This run uses the IHP SG13G2 PDK with a modified .lib file. The gates' delay, capacitance and power values were changed, so the results differ from those of the original IHP SG13G2. The other PDK files (.lef, .gds, wire RC) are unchanged.

==> config.mk <==
export PLATFORM = ihp-sg13g2
export DESIGN_NAME = pc_sequencer
export DESIGN_NICKNAME = d
export VERILOG_FILES = /design/src/rtl/makina_pkg.sv /design/src/rtl/return_stack.sv /design/src/rtl/pc_sequencer.sv
export SDC_FILE = /design/constraint.sdc
export NUM_CORES = 1
export LEC_CHECK = 0
export BUFFER_PORTS_ARGS = -buffer_cell sg13g2_buf_4
export CORE_MARGIN = 24
export CORE_UTILIZATION = 40
export DETAILED_ROUTE_END_ITERATION = 10
export LIB_FILES = /design/modified/sg13g2_stdcell_typ_1p20V_25C.lib
export SLEW_MARGIN = 25
export SYNTH_ARGS = -nofsm -noshare
export SYNTH_HDL_FRONTEND = slang
export SYNTH_SLANG_ARGS = --single-unit
export TNS_END_PERCENT = 1
==> constraint.sdc <==
create_clock -name clk -period 2.2 [get_ports clk]
set_clock_uncertainty 0.15 [all_clocks]
set_input_delay 0.22 -clock clk [delete_from_list [all_inputs] [get_ports clk]]
set_output_delay 0.22 -clock clk [all_outputs]
set_load 0.01 [all_outputs]
==> src/rtl/makina_pkg.sv <==
// Shared definitions for the instruction sequencer: address width, sequencer states, fault codes.
// No logic; no latency; no backpressure.
// Imported by pc_sequencer and return_stack.
package makina_pkg;
    localparam int ADDR_W = 16;
    localparam int LVL_W  = 5;

    typedef enum logic [1:0] {
        RUN    = 2'd0,
        HALTED = 2'd1,
        FAULT  = 2'd2
    } state_t;

    localparam logic [1:0] FC_NONE      = 2'b00;
    localparam logic [1:0] FC_OVERFLOW  = 2'b01;
    localparam logic [1:0] FC_UNDERFLOW = 2'b10;
endpackage

==> src/rtl/return_stack.sv <==
// Return-address LIFO: push writes at the current level, top is the most recent entry.
// Push/pop take effect on the next edge; top is combinational from the stored entries.
// No backpressure: push when full and pop when empty are ignored; the caller flags them.
module return_stack
    import makina_pkg::*;
#(
    parameter int STACK_DEPTH = 4
) (
    input  logic              clk,
    input  logic              rst,
    input  logic              push,
    input  logic              pop,
    input  logic [ADDR_W-1:0] push_dat,
    output logic [ADDR_W-1:0] top,
    output logic              full,
    output logic              empty,
    output logic [LVL_W-1:0]  level
);
    localparam int IDX_W = (STACK_DEPTH > 1) ? $clog2(STACK_DEPTH) : 1;

    logic [ADDR_W-1:0] mem [STACK_DEPTH];
    logic [LVL_W-1:0]  level_q;
    logic [IDX_W-1:0]  wr_idx;
    logic [IDX_W-1:0]  rd_idx;

    assign wr_idx = IDX_W'(level_q);
    assign rd_idx = IDX_W'(level_q - LVL_W'(1));
    assign full   = (level_q == LVL_W'(STACK_DEPTH));
    assign empty  = (level_q == '0);
    assign top    = empty ? '0 : mem[rd_idx];
    assign level  = level_q;

    // Entries are never reset; only the occupancy count is.
    always_ff @(posedge clk) begin
        if (push && !full) begin
            mem[wr_idx] <= push_dat;
        end
    end

    always_ff @(posedge clk) begin
        if (rst) begin
            level_q <= '0;
        end else if (push && !full) begin
            level_q <= level_q + LVL_W'(1);
        end else if (pop && !empty) begin
            level_q <= level_q - LVL_W'(1);
        end
    end
endmodule

==> src/rtl/pc_sequencer.sv <==
// Program counter sequencer with call/return stack, halt and sticky fault states.
// pc updates one edge after the selected action; fetch_valid is combinational.
// stall freezes pc and stack and drops fetch_valid for that cycle.
module pc_sequencer
    import makina_pkg::*;
#(
    parameter logic [15:0] RESET_VECTOR = 16'h0000,
    parameter int          STACK_DEPTH  = 4
) (
    input  logic              clk,
    input  logic              rst,
    input  logic              stall,
    input  logic              pc_write_enabled,
    input  logic [ADDR_W-1:0] dest_address,
    input  logic              call,
    input  logic              ret,
    input  logic              halt,
    output logic [ADDR_W-1:0] pc,
    output logic              fetch_valid,
    output logic              halted,
    output logic              fault,
    output logic [1:0]        fault_code,
    output logic [LVL_W-1:0]  stack_level
);
    state_t            state_q, state_nxt;
    logic [ADDR_W-1:0] pc_q, pc_nxt;
    logic [1:0]        fc_q, fc_nxt;
    logic              push, pop;
    logic [ADDR_W-1:0] stk_top;
    logic              stk_full, stk_empty;

    return_stack #(
        .STACK_DEPTH(STACK_DEPTH)
    ) u_stack (
        .clk      (clk),
        .rst      (rst),
        .push     (push),
        .pop      (pop),
        .push_dat (pc_q + ADDR_W'(1)),
        .top      (stk_top),
        .full     (stk_full),
        .empty    (stk_empty),
        .level    (stack_level)
    );

    // One action per RUN cycle: halt > stall > ret > call > branch > increment.
    always_comb begin
        state_nxt = state_q;
        pc_nxt    = pc_q;
        fc_nxt    = fc_q;
        push      = 1'b0;
        pop       = 1'b0;
        if (state_q == RUN) begin
            if (halt) begin
                state_nxt = HALTED;
            end else if (stall) begin
                pc_nxt = pc_q;
            end else if (ret) begin
                if (stk_empty) begin
                    state_nxt = FAULT;
                    fc_nxt    = FC_UNDERFLOW;
                end else begin
                    pop    = 1'b1;
                    pc_nxt = stk_top;
                end
            end else if (call) begin
                if (stk_full) begin
                    state_nxt = FAULT;
                    fc_nxt    = FC_OVERFLOW;
                end else begin
                    push   = 1'b1;
                    pc_nxt = dest_address;
                end
            end else if (pc_write_enabled) begin
                pc_nxt = dest_address;
            end else begin
                pc_nxt = pc_q + ADDR_W'(1);
            end
        end
    end

    always_ff @(posedge clk) begin
        if (rst) begin
            state_q <= RUN;
            pc_q    <= RESET_VECTOR;
            fc_q    <= FC_NONE;
        end else begin
            state_q <= state_nxt;
            pc_q    <= pc_nxt;
            fc_q    <= fc_nxt;
        end
    end

    assign pc          = pc_q;
    assign fetch_valid = (state_q == RUN) && !stall && !rst;
    assign halted      = (state_q == HALTED);
    assign fault       = (state_q == FAULT);
    assign fault_code  = fc_q;
endmodule

==> ihp-sg13g2_excerpts/config.mk <==
# From ihp-sg13g2/config.mk (excerpt)
# A value set with ?= is a default, which the design's own settings replace.
export DONT_USE_CELLS += \
sg13g2_lgcp_1 \
sg13g2_sighold \
sg13g2_slgcp_1 \
sg13g2_dfrbp_2
export IO_PLACER_V ?= Metal2
export IO_PLACER_H ?= Metal3
export MIN_ROUTING_LAYER    ?= Metal2
export MAX_ROUTING_LAYER    ?= Metal5
==> ihp-sg13g2_excerpts/tech.lef <==
# From ihp-sg13g2/lef/sg13g2_tech.lef (excerpt)
LAYER Metal1
  TYPE ROUTING ;
  DIRECTION HORIZONTAL ;
  PITCH 0.42 ;
  WIDTH 0.16 ;
END Metal1
LAYER Metal2
  TYPE ROUTING ;
  DIRECTION VERTICAL ;
  PITCH 0.48 ;
  WIDTH 0.20 ;
END Metal2
LAYER Metal3
  TYPE ROUTING ;
  DIRECTION HORIZONTAL ;
  PITCH 0.42 ;
  WIDTH 0.20 ;
END Metal3
LAYER Metal4
  TYPE ROUTING ;
  DIRECTION VERTICAL ;
  PITCH 0.48 ;
  WIDTH 0.20 ;
END Metal4
LAYER Metal5
  TYPE ROUTING ;
  DIRECTION HORIZONTAL ;
  PITCH 0.42 ;
  WIDTH 0.20 ;
END Metal5
# From ihp-sg13g2/lef/sg13g2_stdcell.lef (excerpt)
SITE CoreSite
  CLASS CORE ;
  SIZE 0.48 BY 3.78 ;
END CoreSite
==> ihp-sg13g2_excerpts/setRC.tcl <==
# From ihp-sg13g2/setRC.tcl (excerpt)
# Resistance in kohm and capacitance in pF, per um of wire. Final timing uses extracted values instead.
set_layer_rc -layer Metal2 -resistance 2.53519E-03 -capacitance 1.69121E-04
set_layer_rc -layer Metal3 -resistance 1.54329E-03 -capacitance 1.82832E-04
set_layer_rc -layer Metal4 -resistance 6.31424E-04 -capacitance 1.66454E-04
set_layer_rc -layer Metal5 -resistance 6.84051E-04 -capacitance 8.57431E-05
set_wire_rc -signal -resistance 2.07259E-03 -capacitance 1.73072E-04
set_wire_rc -clock -resistance 2.48603E-03 -capacitance 1.44812E-04
==> ihp-sg13g2_excerpts/modified/cells.lib <==
/* modified .lib (not the original values) */
/* An excerpt, not the whole library; the values are the modified ones that the flow read. It holds,
   for a selection of cell families, the type with the most total area after synthesis (run 1). It
   also covers part of the worst setup path after layout (run 1). Some of that path's arcs have
   their delay table, with only the index points near the path's slews and loads. The other tables
   are samples, cut to their first index points. Other cells, attributes and tables are omitted. */
/* /design/modified/sg13g2_stdcell_typ_1p20V_25C.lib (modified) */
library (sg13g2_stdcell_typ_1p20V_25C) {
  delay_model : table_lookup;
  capacitive_load_unit (1,pf);
  leakage_power_unit : "1pW";
  time_unit : "1ns";
  voltage_unit : "1V";
  nom_voltage : 1.2;
  power_lut_template (POWER_7x7ds1) {
    variable_1 : input_transition_time;
    variable_2 : total_output_net_capacitance;
  }
  lu_table_template (TIMING_DELAY_7x7ds1) {
    variable_1 : input_net_transition;
    variable_2 : total_output_net_capacitance;
  }
  power_lut_template (passive_POWER_7x1ds1) {
    variable_1 : input_transition_time;
  }
  cell (sg13g2_a21oi_1) {
    area : 9.072;
    cell_leakage_power : 109.898;
    pin (Y) {
      direction : "output";
      function : "!((A1*A2)+B1)";
      timing () {
        related_pin : "A1";
        timing_sense : negative_unate;
        timing_type : combinational;
        cell_rise (TIMING_DELAY_7x7ds1) {
          index_1 ("0.0186, 0.0966");
          index_2 ("0.001, 0.0234, 0.039");
          values ( \
            "0.0581686, 0.221592, 0.333233", \
            "0.0900833, 0.261841, 0.374008" \
          );
        }
      }
    }
    pin (A1) {
      direction : "input";
      capacitance : 0.00349615;
    }
    pin (A2) {
      direction : "input";
      capacitance : 0.00353741;
    }
    pin (B1) {
      direction : "input";
      capacitance : 0.00333882;
    }
  }
  cell (sg13g2_and2_1) {
    area : 9.072;
    cell_leakage_power : 149.995;
    pin (X) {
      direction : "output";
      function : "(A*B)";
      timing () {
        related_pin : "A";
        timing_sense : positive_unate;
        timing_type : combinational;
        cell_rise (TIMING_DELAY_7x7ds1) {
          index_1 ("0.0186, 0.0966, 0.174");
          index_2 ("0.001, 0.0234");
          values ( \
            "0.08022, 0.163449", \
            "0.11917, 0.203576", \
            "0.144729, 0.230136" \
          );
        }
      }
    }
    pin (A) {
      direction : "input";
      capacitance : 0.00287309;
    }
    pin (B) {
      direction : "input";
      capacitance : 0.00286582;
    }
  }
  cell (sg13g2_buf_1) {
    area : 7.2576;
    pin (X) {
      direction : "output";
      function : "A";
      timing () {
        related_pin : "A";
        timing_sense : positive_unate;
        timing_type : combinational;
        cell_rise (TIMING_DELAY_7x7ds1) {
          index_1 ("0.0966, 0.174, 0.3294");
          index_2 ("0.0648, 0.108");
          values ( \
            "0.256749, 0.373473", \
            "0.277691, 0.394258", \
            "0.308263, 0.424694" \
          );
        }
        cell_fall (TIMING_DELAY_7x7ds1) {
          index_1 ("0.0966, 0.174, 0.3294");
          index_2 ("0.039, 0.0648");
          values ( \
            "0.171772, 0.227489", \
            "0.192566, 0.248432", \
            "0.222665, 0.278593" \
          );
        }
      }
    }
    pin (A) {
      direction : "input";
      capacitance : 0.00217285;
    }
  }
  cell (sg13g2_buf_8) {
    area : 23.5872;
    cell_leakage_power : 464.102;
    pin (X) {
      direction : "output";
      function : "A";
    }
    pin (A) {
      direction : "input";
      capacitance : 0.00822315;
    }
  }
  cell (sg13g2_dfrbpq_1) {
    area : 48.9888;
    cell_leakage_power : 556.462;
    pin (Q) {
      direction : "output";
      function : "IQ";
      timing () {
        related_pin : "CLK";
        timing_sense : non_unate;
        timing_type : rising_edge;
        cell_rise (TIMING_DELAY_7x7ds1) {
          index_1 ("0.0186, 0.0966");
          index_2 ("0.0234, 0.039");
          values ( \
            "0.217125, 0.259575", \
            "0.254508, 0.297071" \
          );
        }
      }
    }
    pin (CLK) {
      direction : "input";
      capacitance : 0.00307434;
      internal_power () {
        rise_power (passive_POWER_7x1ds1) {
          index_1 ("0.0186, 0.0966");
          values ( \
            "0.0140294, 0.0135388" \
          );
        }
      }
    }
    pin (D) {
      direction : "input";
      capacitance : 0.00157578;
    }
    pin (RESET_B) {
      direction : "input";
      capacitance : 0.00564619;
    }
    ff (IQ,IQN) {
      clear : "RESET_B'";
      clocked_on : "CLK";
      next_state : "D";
    }
  }
  cell (sg13g2_inv_1) {
    area : 5.4432;
    cell_leakage_power : 54.1828;
    pin (Y) {
      direction : "output";
      function : "!(A)";
      timing () {
        related_pin : "A";
        timing_sense : negative_unate;
        timing_type : combinational;
        cell_rise (TIMING_DELAY_7x7ds1) {
          index_1 ("0.0186, 0.0966, 0.174");
          index_2 ("0.001, 0.0234, 0.039");
          values ( \
            "0.0238551, 0.0984804, 0.148639", \
            "0.0462067, 0.14776, 0.199917", \
            "0.0573728, 0.186795, 0.245035" \
          );
        }
      }
    }
    pin (A) {
      direction : "input";
      capacitance : 0.00246601;
    }
  }
  cell (sg13g2_mux4_1) {
    area : 38.1024;
    cell_leakage_power : 525.422;
    pin (X) {
      direction : "output";
      function : "(A0*(!S0*!S1))+(A1*(S0*!S1))+(A2*(!S0*S1))+(A3*(S0*S1))";
      timing () {
        related_pin : "A0";
        timing_sense : positive_unate;
        timing_type : combinational;
        cell_rise (TIMING_DELAY_7x7ds1) {
          index_1 ("0.0186, 0.0966, 0.174");
          index_2 ("0.001, 0.0234");
          values ( \
            "0.166367, 0.262782", \
            "0.20624, 0.302818", \
            "0.239584, 0.337309" \
          );
        }
      }
      internal_power () {
        related_pin : "S1";
        rise_power (POWER_7x7ds1) {
          index_1 ("0.0186, 0.0966");
          index_2 ("0.001, 0.0234, 0.039");
          values ( \
            "0.00862631, 0.00897338, 0.00902639", \
            "0.00896665, 0.00938703, 0.00941464" \
          );
        }
      }
    }
    pin (A0) {
      direction : "input";
      capacitance : 0.00350582;
    }
    pin (A1) {
      direction : "input";
      capacitance : 0.00347727;
    }
    pin (A2) {
      direction : "input";
      capacitance : 0.00350412;
    }
    pin (A3) {
      direction : "input";
      capacitance : 0.00358194;
    }
    pin (S0) {
      direction : "input";
      capacitance : 0.0103935;
    }
    pin (S1) {
      direction : "input";
      capacitance : 0.00632274;
    }
  }
  cell (sg13g2_nand2_1) {
    area : 7.2576;
    cell_leakage_power : 62.5591;
    pin (Y) {
      direction : "output";
      function : "!(A*B)";
    }
    pin (A) {
      direction : "input";
      capacitance : 0.00291479;
    }
    pin (B) {
      direction : "input";
      capacitance : 0.0030079;
    }
  }
  cell (sg13g2_nand3b_1) {
    area : 12.7008;
    pin (Y) {
      direction : "output";
      function : "!(!A_N*B*C)";
      timing () {
        related_pin : "C";
        timing_sense : negative_unate;
        timing_type : combinational;
        cell_fall (TIMING_DELAY_7x7ds1) {
          index_1 ("0.0966, 0.174, 0.3294");
          index_2 ("0.0234, 0.039");
          values ( \
            "0.199717, 0.282186", \
            "0.222665, 0.306207", \
            "0.26213, 0.350416" \
          );
        }
      }
    }
    pin (A_N) {
      direction : "input";
      capacitance : 0.00224479;
    }
    pin (B) {
      direction : "input";
      capacitance : 0.00300282;
    }
    pin (C) {
      direction : "input";
      capacitance : 0.00301974;
    }
  }
  cell (sg13g2_nor2_1) {
    area : 7.2576;
    cell_leakage_power : 74.6312;
    pin (Y) {
      direction : "output";
      function : "!(A+B)";
      timing () {
        related_pin : "A";
        timing_sense : negative_unate;
        timing_type : combinational;
        cell_rise (TIMING_DELAY_7x7ds1) {
          index_1 ("0.0186, 0.0966, 0.174");
          index_2 ("0.001, 0.0234, 0.039");
          values ( \
            "0.0360752, 0.148709, 0.225919", \
            "0.0564251, 0.175474, 0.252944", \
            "0.0674825, 0.198829, 0.277286" \
          );
        }
      }
    }
    pin (A) {
      direction : "input";
      capacitance : 0.00273661;
    }
    pin (B) {
      direction : "input";
      capacitance : 0.00262715;
    }
  }
  cell (sg13g2_o21ai_1) {
    area : 9.072;
    cell_leakage_power : 88.648;
    pin (Y) {
      direction : "output";
      function : "!((A1+A2)*B1)";
      timing () {
        related_pin : "A2";
        timing_sense : negative_unate;
        timing_type : combinational;
        cell_rise (TIMING_DELAY_7x7ds1) {
          index_1 ("0.0186, 0.0966, 0.174, 0.3294");
          index_2 ("0.001, 0.0234");
          values ( \
            "0.0625777, 0.231509", \
            "0.0940502, 0.269631", \
            "0.11614, 0.306871", \
            "0.148009, 0.376096" \
          );
        }
      }
      internal_power () {
        related_pin : "B1";
        rise_power (POWER_7x7ds1) {
          index_1 ("0.0186, 0.0966");
          index_2 ("0.001, 0.0234");
          values ( \
            "0.00146722, 0.00191215", \
            "0.00133435, 0.00170767" \
          );
        }
      }
    }
    pin (A1) {
      direction : "input";
      capacitance : 0.00397843;
    }
    pin (A2) {
      direction : "input";
      capacitance : 0.00394191;
    }
    pin (B1) {
      direction : "input";
      capacitance : 0.00378736;
    }
  }
  cell (sg13g2_or3_1) {
    area : 12.7008;
    cell_leakage_power : 79.2499;
    pin (X) {
      direction : "output";
      function : "(A+B+C)";
      timing () {
        related_pin : "A";
        timing_sense : positive_unate;
        timing_type : combinational;
        cell_rise (TIMING_DELAY_7x7ds1) {
          index_1 ("0.0186, 0.0966, 0.174");
          index_2 ("0.001, 0.0234");
          values ( \
            "0.0871511, 0.178466", \
            "0.142347, 0.234194", \
            "0.179873, 0.273194" \
          );
        }
      }
    }
    pin (A) {
      direction : "input";
      capacitance : 0.00230886;
    }
    pin (B) {
      direction : "input";
      capacitance : 0.00224959;
    }
    pin (C) {
      direction : "input";
      capacitance : 0.00213874;
    }
  }
  cell (sg13g2_tiehi) {
    area : 7.2576;
    cell_leakage_power : 36.5816;
    pin (L_HI) {
      direction : "output";
      function : "1";
    }
  }
  cell (sg13g2_xnor2_1) {
    area : 14.5152;
    cell_leakage_power : 151.918;
    pin (Y) {
      direction : "output";
      function : "!(A^B)";
      timing () {
        related_pin : "A";
        timing_sense : non_unate;
        timing_type : combinational;
        cell_rise (TIMING_DELAY_7x7ds1) {
          index_1 ("0.0186, 0.0966");
          index_2 ("0.001, 0.0234, 0.039");
          values ( \
            "0.0549401, 0.188279, 0.27911", \
            "0.0827572, 0.220769, 0.311968" \
          );
        }
      }
    }
    pin (A) {
      direction : "input";
      capacitance : 0.00562179;
    }
    pin (B) {
      direction : "input";
      capacitance : 0.00508831;
    }
  }
}
Results with the modified .lib:
======== After elaboration in Yosys (flattened, before gate mapping) ========
Memories as Yosys holds them, arrays and structs flattened.
Index checks and enable logic that the tools add are counted.
operators by class
  equal/unequal tests ..................... 8
  $add $sub $neg .......................... 3
  multiplexer cells ....................... 29
  bitwise operators ....................... 2
  reductions and logical operators ........ 18
operators with widths
  cell                     number
  $mux W16                 5
  $mux W2                  9
  $add A16 B1 Y16 const B  1
  $mux W1                  13
  $mux W5                  2
  $reduce_and A5 Y1        2
  $reduce_and A6 Y1        1
  $reduce_bool A2 Y1       3
  $reduce_bool A3 Y1       2
  $add A5 B1 Y5 const B    1
  $eq A5 B3 Y1 const B     1
  $logic_not A5 Y1         1
  $sub A5 B1 Y5 const B    1
  $logic_and A1 B1 Y1      4
  $logic_not A1 Y1         4
  $ne A2 B1 Y1 const B     2
  $ne A3 B1 Y1 const B     1
  $ne A3 B3 Y1 const B     1
  $eq A2 B1 Y1 const B     1
  $eq A2 B2 Y1 const B     1
  $logic_not A2 Y1         1
  $ne A2 B2 Y1 const B     1
  $not A1 Y1               2
word-level totals
  bits in writable memories ............... 64
  output and inout bits ................... 26
  bits in registers ....................... 25
  memories kept ........................... 1
memories
  memory       depth  width  rd ports  clocked after memory_dff  write ports  line                RTL
  u_stack.mem  4      16     1         0                         1            return_stack.sv:21  logic [ADDR_W-1:0] mem [STACK_DEPTH];

======== Depth between registers and ports, before layout ========
Gate-level depths: netlist (run 1).
  word-level depth ........................ 10
  gate-level depth with buffers ........... 9
  gate-level depth less buffers ........... 5

======== Modules after synthesis ========
From an unflattened synthesis (run 1), not the netlist that was laid out.
unflattened totals
  cells, all modules ...................... 447
  area, all modules ....................... 8774.0 sq um
by module, submodules not included
  module        instances  seq. area each (sq um)  cells an instance  area an instance (sq um)
  return_stack  1          3380.2                  223                5878.6
  pc_sequencer  1          979.8                   224                2895.4

======== Least setup slack after synthesis (run 1) ========
Ideal clock, no wire load.
  path kind ............................... reg2reg
  from .................................... register pc_q[0] (netlist: pc[0])
  to ...................................... register pc_q[13] (netlist: pc[13])
  clock period less this slack ............ 1.399 ns
  data arrival time ....................... 1.128 ns
  library setup time ...................... 0.121 ns
  required time ........................... 1.929 ns
  slack ................................... 0.801 ns
  stages on the path, launching flop included .. 8
  path through ............................ dfrbpq_1 buf_16 nand4_1 buf_4 nor4_1 xnor2_1 mux2_1 o21ai_1
on the way
  longest elaborated chain between the ends .. 4
ends and longest elaborated chain
  item                      line                RTL
  start: declaration        pc_sequencer.sv:26  logic [ADDR_W-1:0] pc_q, pc_nxt;
  start signal: assignment  pc_sequencer.sv:89  pc_q <= pc_nxt;
  $add A16 B1 Y16           pc_sequencer.sv:77  pc_nxt = pc_q + ADDR_W'(1);
  $mux W16                  pc_sequencer.sv:74  end else if (pc_write_enabled) begin
  $mux W16                  pc_sequencer.sv:66  end else if (call) begin
  $mux W16                  pc_sequencer.sv:58  end else if (ret) begin
Every way passes these cells.
A chain may end at the register's enable or synchronous reset.

======== Final worst setup path (run 1) ========
  from .................................... register u_stack.level_q[0] (netlist: u_stack.level[0])
  to ...................................... memory u_stack.mem[1][10]
on the way
  longest elaborated chain between the ends .. 10
  elaborated cells on any way between the ends .. 11
  those cells by class .................... eq/ne (1); mux (8); reduce/logical (2)
ends and longest elaborated chain
  item                           line                RTL
  start: declaration             return_stack.sv:22  logic [LVL_W-1:0] level_q;
  start signal: assignment       return_stack.sv:44  level_q <= level_q + LVL_W'(1);
  start signal: assignment       return_stack.sv:46  level_q <= level_q - LVL_W'(1);
  $eq A5 B3 Y1                   return_stack.sv:28  assign full = (level_q == LVL_W'(STACK_DEPTH));
  $mux W1                        pc_sequencer.sv:67  if (stk_full) begin
  $mux W1                        pc_sequencer.sv:66
  $mux W1                        pc_sequencer.sv:58
  $mux W1                        pc_sequencer.sv:56  end else if (stall) begin
  $mux W1                        pc_sequencer.sv:54  if (halt) begin
  $mux W1                        pc_sequencer.sv:53  if (state_q == RUN) begin
  $logic_and A1 B1 Y1            return_stack.sv:35  if (push && !full) begin
  $mux W1                        return_stack.sv:35
  $mux W1 (not written as such)  return_stack.sv:36  mem[wr_idx] <= push_dat;
  end: declaration               return_stack.sv:21
Several ways; a longest one is shown, not always the timed one.

======== The excerpt's cells in the synthesized netlist (run 1) ========
cells by type
  library cell      number  area (sq um)
  dfrbpq_1          89      4360.0
  o21ai_1           70      635.0
  mux4_1            16      609.6
  nand2_1           70      508.0
  a21oi_1           41      372.0
  nor2_1            35      254.0
  buf_8             9       212.3
  xnor2_1           12      174.2
  buf_1             15      108.9
  and2_1            10      90.7
  nand3b_1          6       76.2
  inv_1             10      54.4
  or3_1             3       38.1
  tiehi             1       7.3
  other types (21)  113     1353.4
  total             500     8854.1

======== Worst setup path after layout (run 1), arc by arc ========
Extracted parasitics: loads include the wires, and delays are computed at the effective capacitance, not at the whole load.
start of the path
  path kind ............................... reg2reg
  clock arrival at the launching flip-flop .. 0.2779 ns
arc by arc
  library cell  arc     edges       input wire delay (ns)  input slew (ns)  load (pF)  arc delay (ns)
  dfrbpq_1      CLK->Q  rise->rise  0.0000                 0.0282           0.0377     0.2602
  buf_1         A->X    rise->rise  0.0008                 0.1548           0.0680     0.2793
  buf_1         A->X    rise->rise  0.0019                 0.2722           0.0650     0.2963
  nand3b_1      C->Y    rise->fall  0.0002                 0.2607           0.0381     0.3256
  buf_1         A->X    fall->fall  0.0003                 0.3000           0.0394     0.2172
  o21ai_1       A2->Y   fall->rise  0.0009                 0.1252           0.0036     0.1234
at the end point
  data arrival time ....................... 1.7842 ns
  required time ........................... 2.1933 ns
  slack ................................... 0.4091 ns

Results with the modified .lib:
==> metrics.md, run 1 <==
| Metric | Value |
|---|---|
| Status | `finished, violations left` |
| Failing checks | `fanout limit` |
| Sequential cell area | `4360 um^2` |
| Boundary Pins | `49` |
| Routability cong. | `0.5213` |
| Fmax | `558.4 MHz` |
| Crit path buf inv count | `3` |
| Top cell type's share of synthesized area | `0.4924` |
| Antenna fix cells | `0` |
| Pwr per Cell Area | `450.0 nW/um^2` |
| Post-route antenna net violation count | `0` |
| Synth Register Bits | `89` |
| Area grow syn2layout | `21.80%` |
| Post-synthesis cell type count | `35` |
| Mapped Avg Cell Area | `17.71 um^2` |
| Warnings, synthesis | `1` |
| Tapcell Cnt | `0` |
| Slew margin rel. | `0.8357` |
| Fill cells | `1209` |
| # placed instances | `635` |
| Worst-Skew Late Latency | `0.28 ns` |
| Grt total ovfl | `0` |
| Mapped Cells | `500` |
| Hold slack | `0.06572 ns` |
| Drt initial violations | `173` |
| Hold Startpoint | `rst` |
| Clock-pin slew on the worst setup and hold paths | `0.03 ns` |
| CP cell instances | `buf_1, buf_1, nand3b_1, buf_1, o21ai_1` |
| Crit path max-delay cell type | `nand3b_1` |
| RSZ-0062 raised after global routing | `no` |
| Global-route Metal2 utilization | `0.1500` |
| Nets | `678` |
| Min Tclk post-route | `1.791 ns` |
| FF-to-FF Start | `u_stack.level[0]` |
| Full die area | `38720 um^2` |
| Number of global-route vias before repair | `4111` |
| Synth top cells by count | `dfrbpq_1, nand2_1, o21ai_1` |
| P_leak | `484.4 nW` |
| Multi-input logic area | `3801 um^2` |
| Die W | `196.8 um` |
| Mapped Area | `8854 um^2` |
| Sequential area share after synthesis | `0.4924` |
| Most Crowded Layer GR | `Metal2` |
| Routed WL | `17.03 mm` |
| Crit path kind | `reg2reg` |
| Metal4 Wirelength | `549 um` |
| Buffers on Ports | `48` |
| Wl on Metal2 | `8.721 mm` |
| Setup violations, final | `0` |
| Top post-synthesis cells by area | `dfrbpq_1, o21ai_1, mux4_1, nand2_1, a21oi_1` |
| Post-place setup slack | `0.3822 ns` |
| Crit-path leading delay family | `buffers and inverters` |
| GRT Util Overall | `0.06062` |
| Worst Tran Pin Value | `0.4119 ns` |
| Sw frac | `0.1500` |
| Core ar. | `21300 um^2` |
| Total power | `4.853 mW` |
| Global-route wire length before repair | `27.37 mm` |
| Clock Sinks | `89` |
| Residual DRC | `0` |
| Slowest stage delay, CP | `0.33 ns` |
| Share of layout cells above drive strength 1 | `0.1227` |
| CTS tree | `done` |
| CP arrival | `1.78 ns` |
| Post-cts resize count | `0` |
| GR Util Metal4 | `0.001366` |
| Startpoint Class | `flip-flop` |
| Hold Crit Class | `in2reg` |
| Reg2Reg Setup Slack | `0.41 ns` |
| Most frequent cell after synthesis | `dfrbpq_1` |
| Initial Util | `0.4156` |
| Clock share of power | `0.325` |
| Sw power | `0.7281 mW` |
| Num CTS Buffers | `17` |
| Hold path cells | `3` |
| Avg WL per Cell | `25.80 um` |
| DP Wirelength | `13.39 mm` |
| CP Data Required Time | `2.19 ns` |
| Main synth FF type | `dfrbpq_1` |
| R2R depth | `5` |
| Worst ir drop on vdd | `5961 uV` |
| Max-fanout violation count | `1` |
| Setup WS post-layout | `0.4091 ns` |
| Hold EP | `pc[10]` |
| R2R Path End | `u_stack.mem[1][10]` |
| Routing usage on Metal3 | `0.09699` |
| Final non-filler cell total | `660` |
| Largest net degree at the start of global routing | `17` |
| Crit-path max FO | `8` |
| Max clock buf depth | `2` |
| Final worst-path cycle share | `0.8141` |
| Max-Cap Viols | `0` |
| DR vias/cell | `6.012` |
| Setup TNS Final | `0 ns` |
| Crit path from | `u_stack.level[0]` |
| CP Capture Type | `flip-flop` |
| # H-tree levels | `4` |
| Fin. max-slew vios | `0` |
| Reg power frac | `0.609` |
| Initial antenna violation count | `0` |
| Post-synth top area cell | `dfrbpq_1` |
| Comb power frac | `0.066` |
| DR WL Metal3 | `7.755 mm` |
| P_int | `4.124 mW` |
| Rows | `38` |
| Endpoints failing hold | `0` |
| Critical path's most frequent cell | `buf_1` |
| DR pass1 iterations | `5` |
| DIE HEIGHT | `196.8 um` |
| Via Count | `3968` |
| Root Driver | `buf_8` |
power groups by stage:
stage	clock network [mW]	registers [mW]	logic [mW]
final	1.57	2.96	0.321
after global routing	1.66	2.96	0.352
after CTS	1.59	2.96	0.320
after detailed placement	0	2.98	0.317
after global placement	0	2.98	0.314
after floorplan	0	2.97	0.235
per-stage QoR:
step | util | area (um^2)
after floorplan | - | 9493
after global placement | 0.4655 | 9918
after detailed placement | 0.4655 | 9918
after CTS | 0.5062 | 10780
after global routing | 0.5062 | 10780
final | 0.5062 | 10780
logic make-up after synthesis:
logic type,after synthesis,synth area share
simple gates,186,0.1855
flops,89,0.4924
mux,23,0.08320
buf+inv,60,0.07746
other cells,1,0.0008197
compound gates,124,0.1328
xor+xnor,17,0.02787
tightest hold or removal path, cell delays in order:
cell and delay, ns:
buf_4 0.08, buf_1 0.10, a221oi_1 0.06
cells in the final DEF, fill, tap and decap left out, drive strengths merged, types with 11 or more instances in the layout:
cell type / synthesis / final
nor2: 35 / 35
o21ai: 70 / 70
buf: 50 / 121
dfrbpq: 89 / 89
mux4: 16 / 16
nor3: 14 / 14
tiehi: 1 / 89
nand2b: 11 / 11
xnor2: 12 / 12
a21oi: 42 / 42
nand2: 71 / 71
worst max path at each step:
stage	endpoint	slack (ns)	depth (start not counted)
6_report	u_stack.mem[1][10]	0.41	5
5_1_grt	u_stack.mem[1][10]	0.25	5
4_1_cts	u_stack.mem[1][10]	0.36	5
3_5_place_dp	u_stack.mem[1][10]	0.38	5
3_3_place_gp	u_stack.mem[1][9]	0.41	5
2_1_floorplan	pc[13]	0.80	7
metal layers:
layer   share of wire  vias up
Metal5              0        -
Metal3           0.46       96
Metal2           0.51     1820
Metal4          0.032        0
Metal1              -     2052
sequential cells by signal (all words and copies together) (netlist names):
register and count:
state_q 2, pc 16, u_stack.mem 64, fault_code 2
u_stack.level 5
cell type report:
| cell class | count | area share |
|---|---|---|
| Sequential cell | 89 | 0.4043 |
| Multi-Input combinational cell | 350 | 0.3525 |
| Timing Repair Buffer | 98 | 0.09943 |
| Clock buffer | 24 | 0.07890 |
| Tie cell | 89 | 0.05989 |
| Inverter | 10 | 0.005047 |
what timing repair did:
action	in CTS	in global routing
hold endpoints to repair	1	0
setup buffers	0	0
hold buffers	1	0
endpoints found under the setup margin	0	0
(Power assumes the default switching activity.)
==> run 2: changes to the inputs <==
Settings changed: ABC_AREA set to 1.
Clock period 2.2 ns to 1.8 ns, I/O delays scaled along.
Results with the modified .lib:
==> metrics.md, run 2 <==
| Metric | Value |
|---|---|
| Status | `finished, violations left` |
| Failing checks | `fanout limit` |
| Post-synth top area cell | `dfrbpq_1` |
| Critical path's most frequent cell | `nor3_2` |
| Antenna fix cells | `0` |
| Most common cell after layout, fill and taps aside | `tiehi` |
| Core Util, Final | `0.5456` |
| Synth Register Bits | `89` |
| Mapped Cells | `513` |
| Min Tclk post-route | `1.698 ns` |
| Clock Sinks | `89` |
| Synth top cells by count | `dfrbpq_1, nand2_1, o21ai_1` |
| Crit-path leading delay family | `simple AND/OR/NAND/NOR gates` |
| Max-Cap Viols | `0` |
| CP cell instances | `nand2_2, nor3_2, nand4_1, nor3_2, nand3_1, nor3_2, buf_1, nand2b_1, a21oi_1, nor3_1, nor2_1` |
| Routed WL | `17.22 mm` |
| Mapped Area | `8070 um^2` |
| Rows | `36` |
| Root Driver | `buf_8` |
| DIE HEIGHT | `190.0 um` |
| CP arrival | `1.71 ns` |
| Grt total ovfl | `0` |
| Fill cells | `1076` |
| Core ar. | `19270 um^2` |
| Most frequent cell after synthesis | `dfrbpq_1` |
| Share of layout cells above drive strength 1 | `0.1360` |
| GRT Util Overall | `0.06577` |
| Post-synthesis cell type count | `26` |
| Mapped Avg Cell Area | `15.73 um^2` |
| Final non-filler cell total | `706` |
| Top cell type's share of synthesized area | `0.5403` |
| Residual DRC | `0` |
| Most frequent cells in the layout | `tiehi, dfrbpq_1, nand2_1` |
| Slew margin rel. | `0.8712` |
| DR vias/cell | `5.649` |
| CTS tree | `done` |
| Hold Crit Class | `in2reg` |
| Slowest stage delay, CP | `0.19 ns` |
| Num CTS Buffers | `17` |
| Crit path kind | `reg2reg` |
| Top post-synthesis cells by area | `dfrbpq_1, nand2_1, o21ai_1, a21oi_1, nor2_1` |
| Fmax | `588.9 MHz` |
| Via Count | `3988` |
| Setup violations, final | `0` |
| Crit path max-delay cell type | `nor3_2` |
| DP Wirelength | `13.06 mm` |
| Sequential area share after synthesis | `0.5403` |
| CP Data Required Time | `1.82 ns` |
| Max clock buf depth | `2` |
| Pwr per Cell Area | `568.2 nW/um^2` |
| Endpoints failing hold | `0` |
| Initial Util | `0.4188` |
| Startpoint Class | `flip-flop` |
| Largest net degree at the start of global routing | `17` |
| Max-fanout violation count | `1` |
| Post-route antenna net violation count | `0` |
| Area grow syn2layout | `30.26%` |
| Clock-pin slew on the worst setup and hold paths | `0.03 ns` |
| # H-tree levels | `4` |
| P_leak | `412.6 nW` |
| Worst Tran Pin Value | `0.3229 ns` |
| Post-place setup slack | `0.08045 ns` |
| DR pass1 iterations | `4` |
| Die W | `190.0 um` |
| Avg WL per Cell | `24.40 um` |
| Setup WS post-layout | `0.1020 ns` |
| Final worst-path cycle share | `0.9433` |
| Global-route wire length before repair | `26.69 mm` |
| Initial antenna violation count | `0` |
| Setup TNS Final | `0 ns` |
| Main synth FF type | `dfrbpq_1` |
| Drt initial violations | `159` |
| Worst ir drop on vdd | `9890 uV` |
| Full die area | `36120 um^2` |
| Number of global-route vias before repair | `4055` |
| Crit path buf inv count | `1` |
| Worst-Skew Late Latency | `0.28 ns` |
| # placed instances | `669` |
| Fin. max-slew vios | `0` |
| Warnings, synthesis | `1` |
| Max FFs per register | `64` |
| Nets | `724` |
| Largest Register | `u_stack.mem` |
| CP Capture Type | `flip-flop` |
| Tapcell Cnt | `0` |
| Boundary Pins | `49` |
| Crit-path max FO | `5` |
| Buffers on Ports | `48` |
| Routability cong. | `0.4745` |
| Total power | `5.973 mW` |
==> run 2: cell types whose count changed in the layout (fill, tap and decap cells not counted), moves of 9 or more <==
cell / change
and2_1: -10
mux4_1: -16
nand2b_1: -9
a22oi_1: +21
nor2_1: +17
inv_1: +34
nand2_1: +13
==> run 2: per-layer routing <==
metal   share of wire  GRT usage  wire [um]
Metal2           0.57     0.1729       9818
Metal3           0.41    0.09854       6999
Metal4          0.024          0        406
Metal5              0          0          0
==> run 2: final timing paths <==
path	start	endpoint	slack (ns)	depth (start not counted)
min	dest_address[14]	pc[14]	0.05	5
max	pc[0]	pc[12]	0.10	11
max reg2reg	pc[0]	pc[12]	0.10	11
min reg2reg	fault_code[1]	fault_code[1]	0.13	2
==> run 2: cell type report <==
class | count | area [um^2] | share of cell area
Sequential cell | 89 | 4364 | 0.4151
Multi-Input combinational cell | 351 | 3222 | 0.3065
Timing Repair Buffer | 108 | 1183 | 0.1125
Clock buffer | 24 | 851.0 | 0.08095
Tie cell | 89 | 645.9 | 0.06144
Inverter | 45 | 246.8 | 0.02347
==> run 2: where the power goes <==
group / switching, mW / internal, mW
combinational: 0.219 / 0.140
clock: 0.646 / 1.29
sequential: 0.0554 / 3.62
total: 0.921 / 5.05
==> run 2: through the flow <==
step	instance area [um^2]	hold slack [ns]
2_1_floorplan	8709	0.1148
3_3_place_gp	9535	0.1220
3_5_place_dp	9535	0.1276
4_1_cts	10420	0.04120
5_1_grt	10510	0.07285
6_report	10510	0.04808
==> run 2: kinds of logic (layout without fill, tap and decap cells) <==
kind of cell	after synthesis	after routing	synth area share
AND/OR/NAND/NOR	186	186	0.1855
AO/OA/AOI/OAI	143	143	0.1669
flip-flops	89	89	0.5403
buffers and inverters	72	177	0.06048
multiplexers	14	14	0.03148
XOR/XNOR	8	8	0.01439
other	1	89	0.0008994
==> run 2: what timing repair did <==
item	in CTS	in global routing
hold buffers	2	0
endpoints found under the hold margin	5	0
resized for setup	0	6
setup endpoints to repair	0	17
setup buffers	0	11
==> run 2: worst min-delay path, stage by stage <==
cell	delay [ns]
buf_4	0.06
o21ai_1	0.10
nor2b_1	0.04
nor2b_1	0.04
nor2_1	0.03
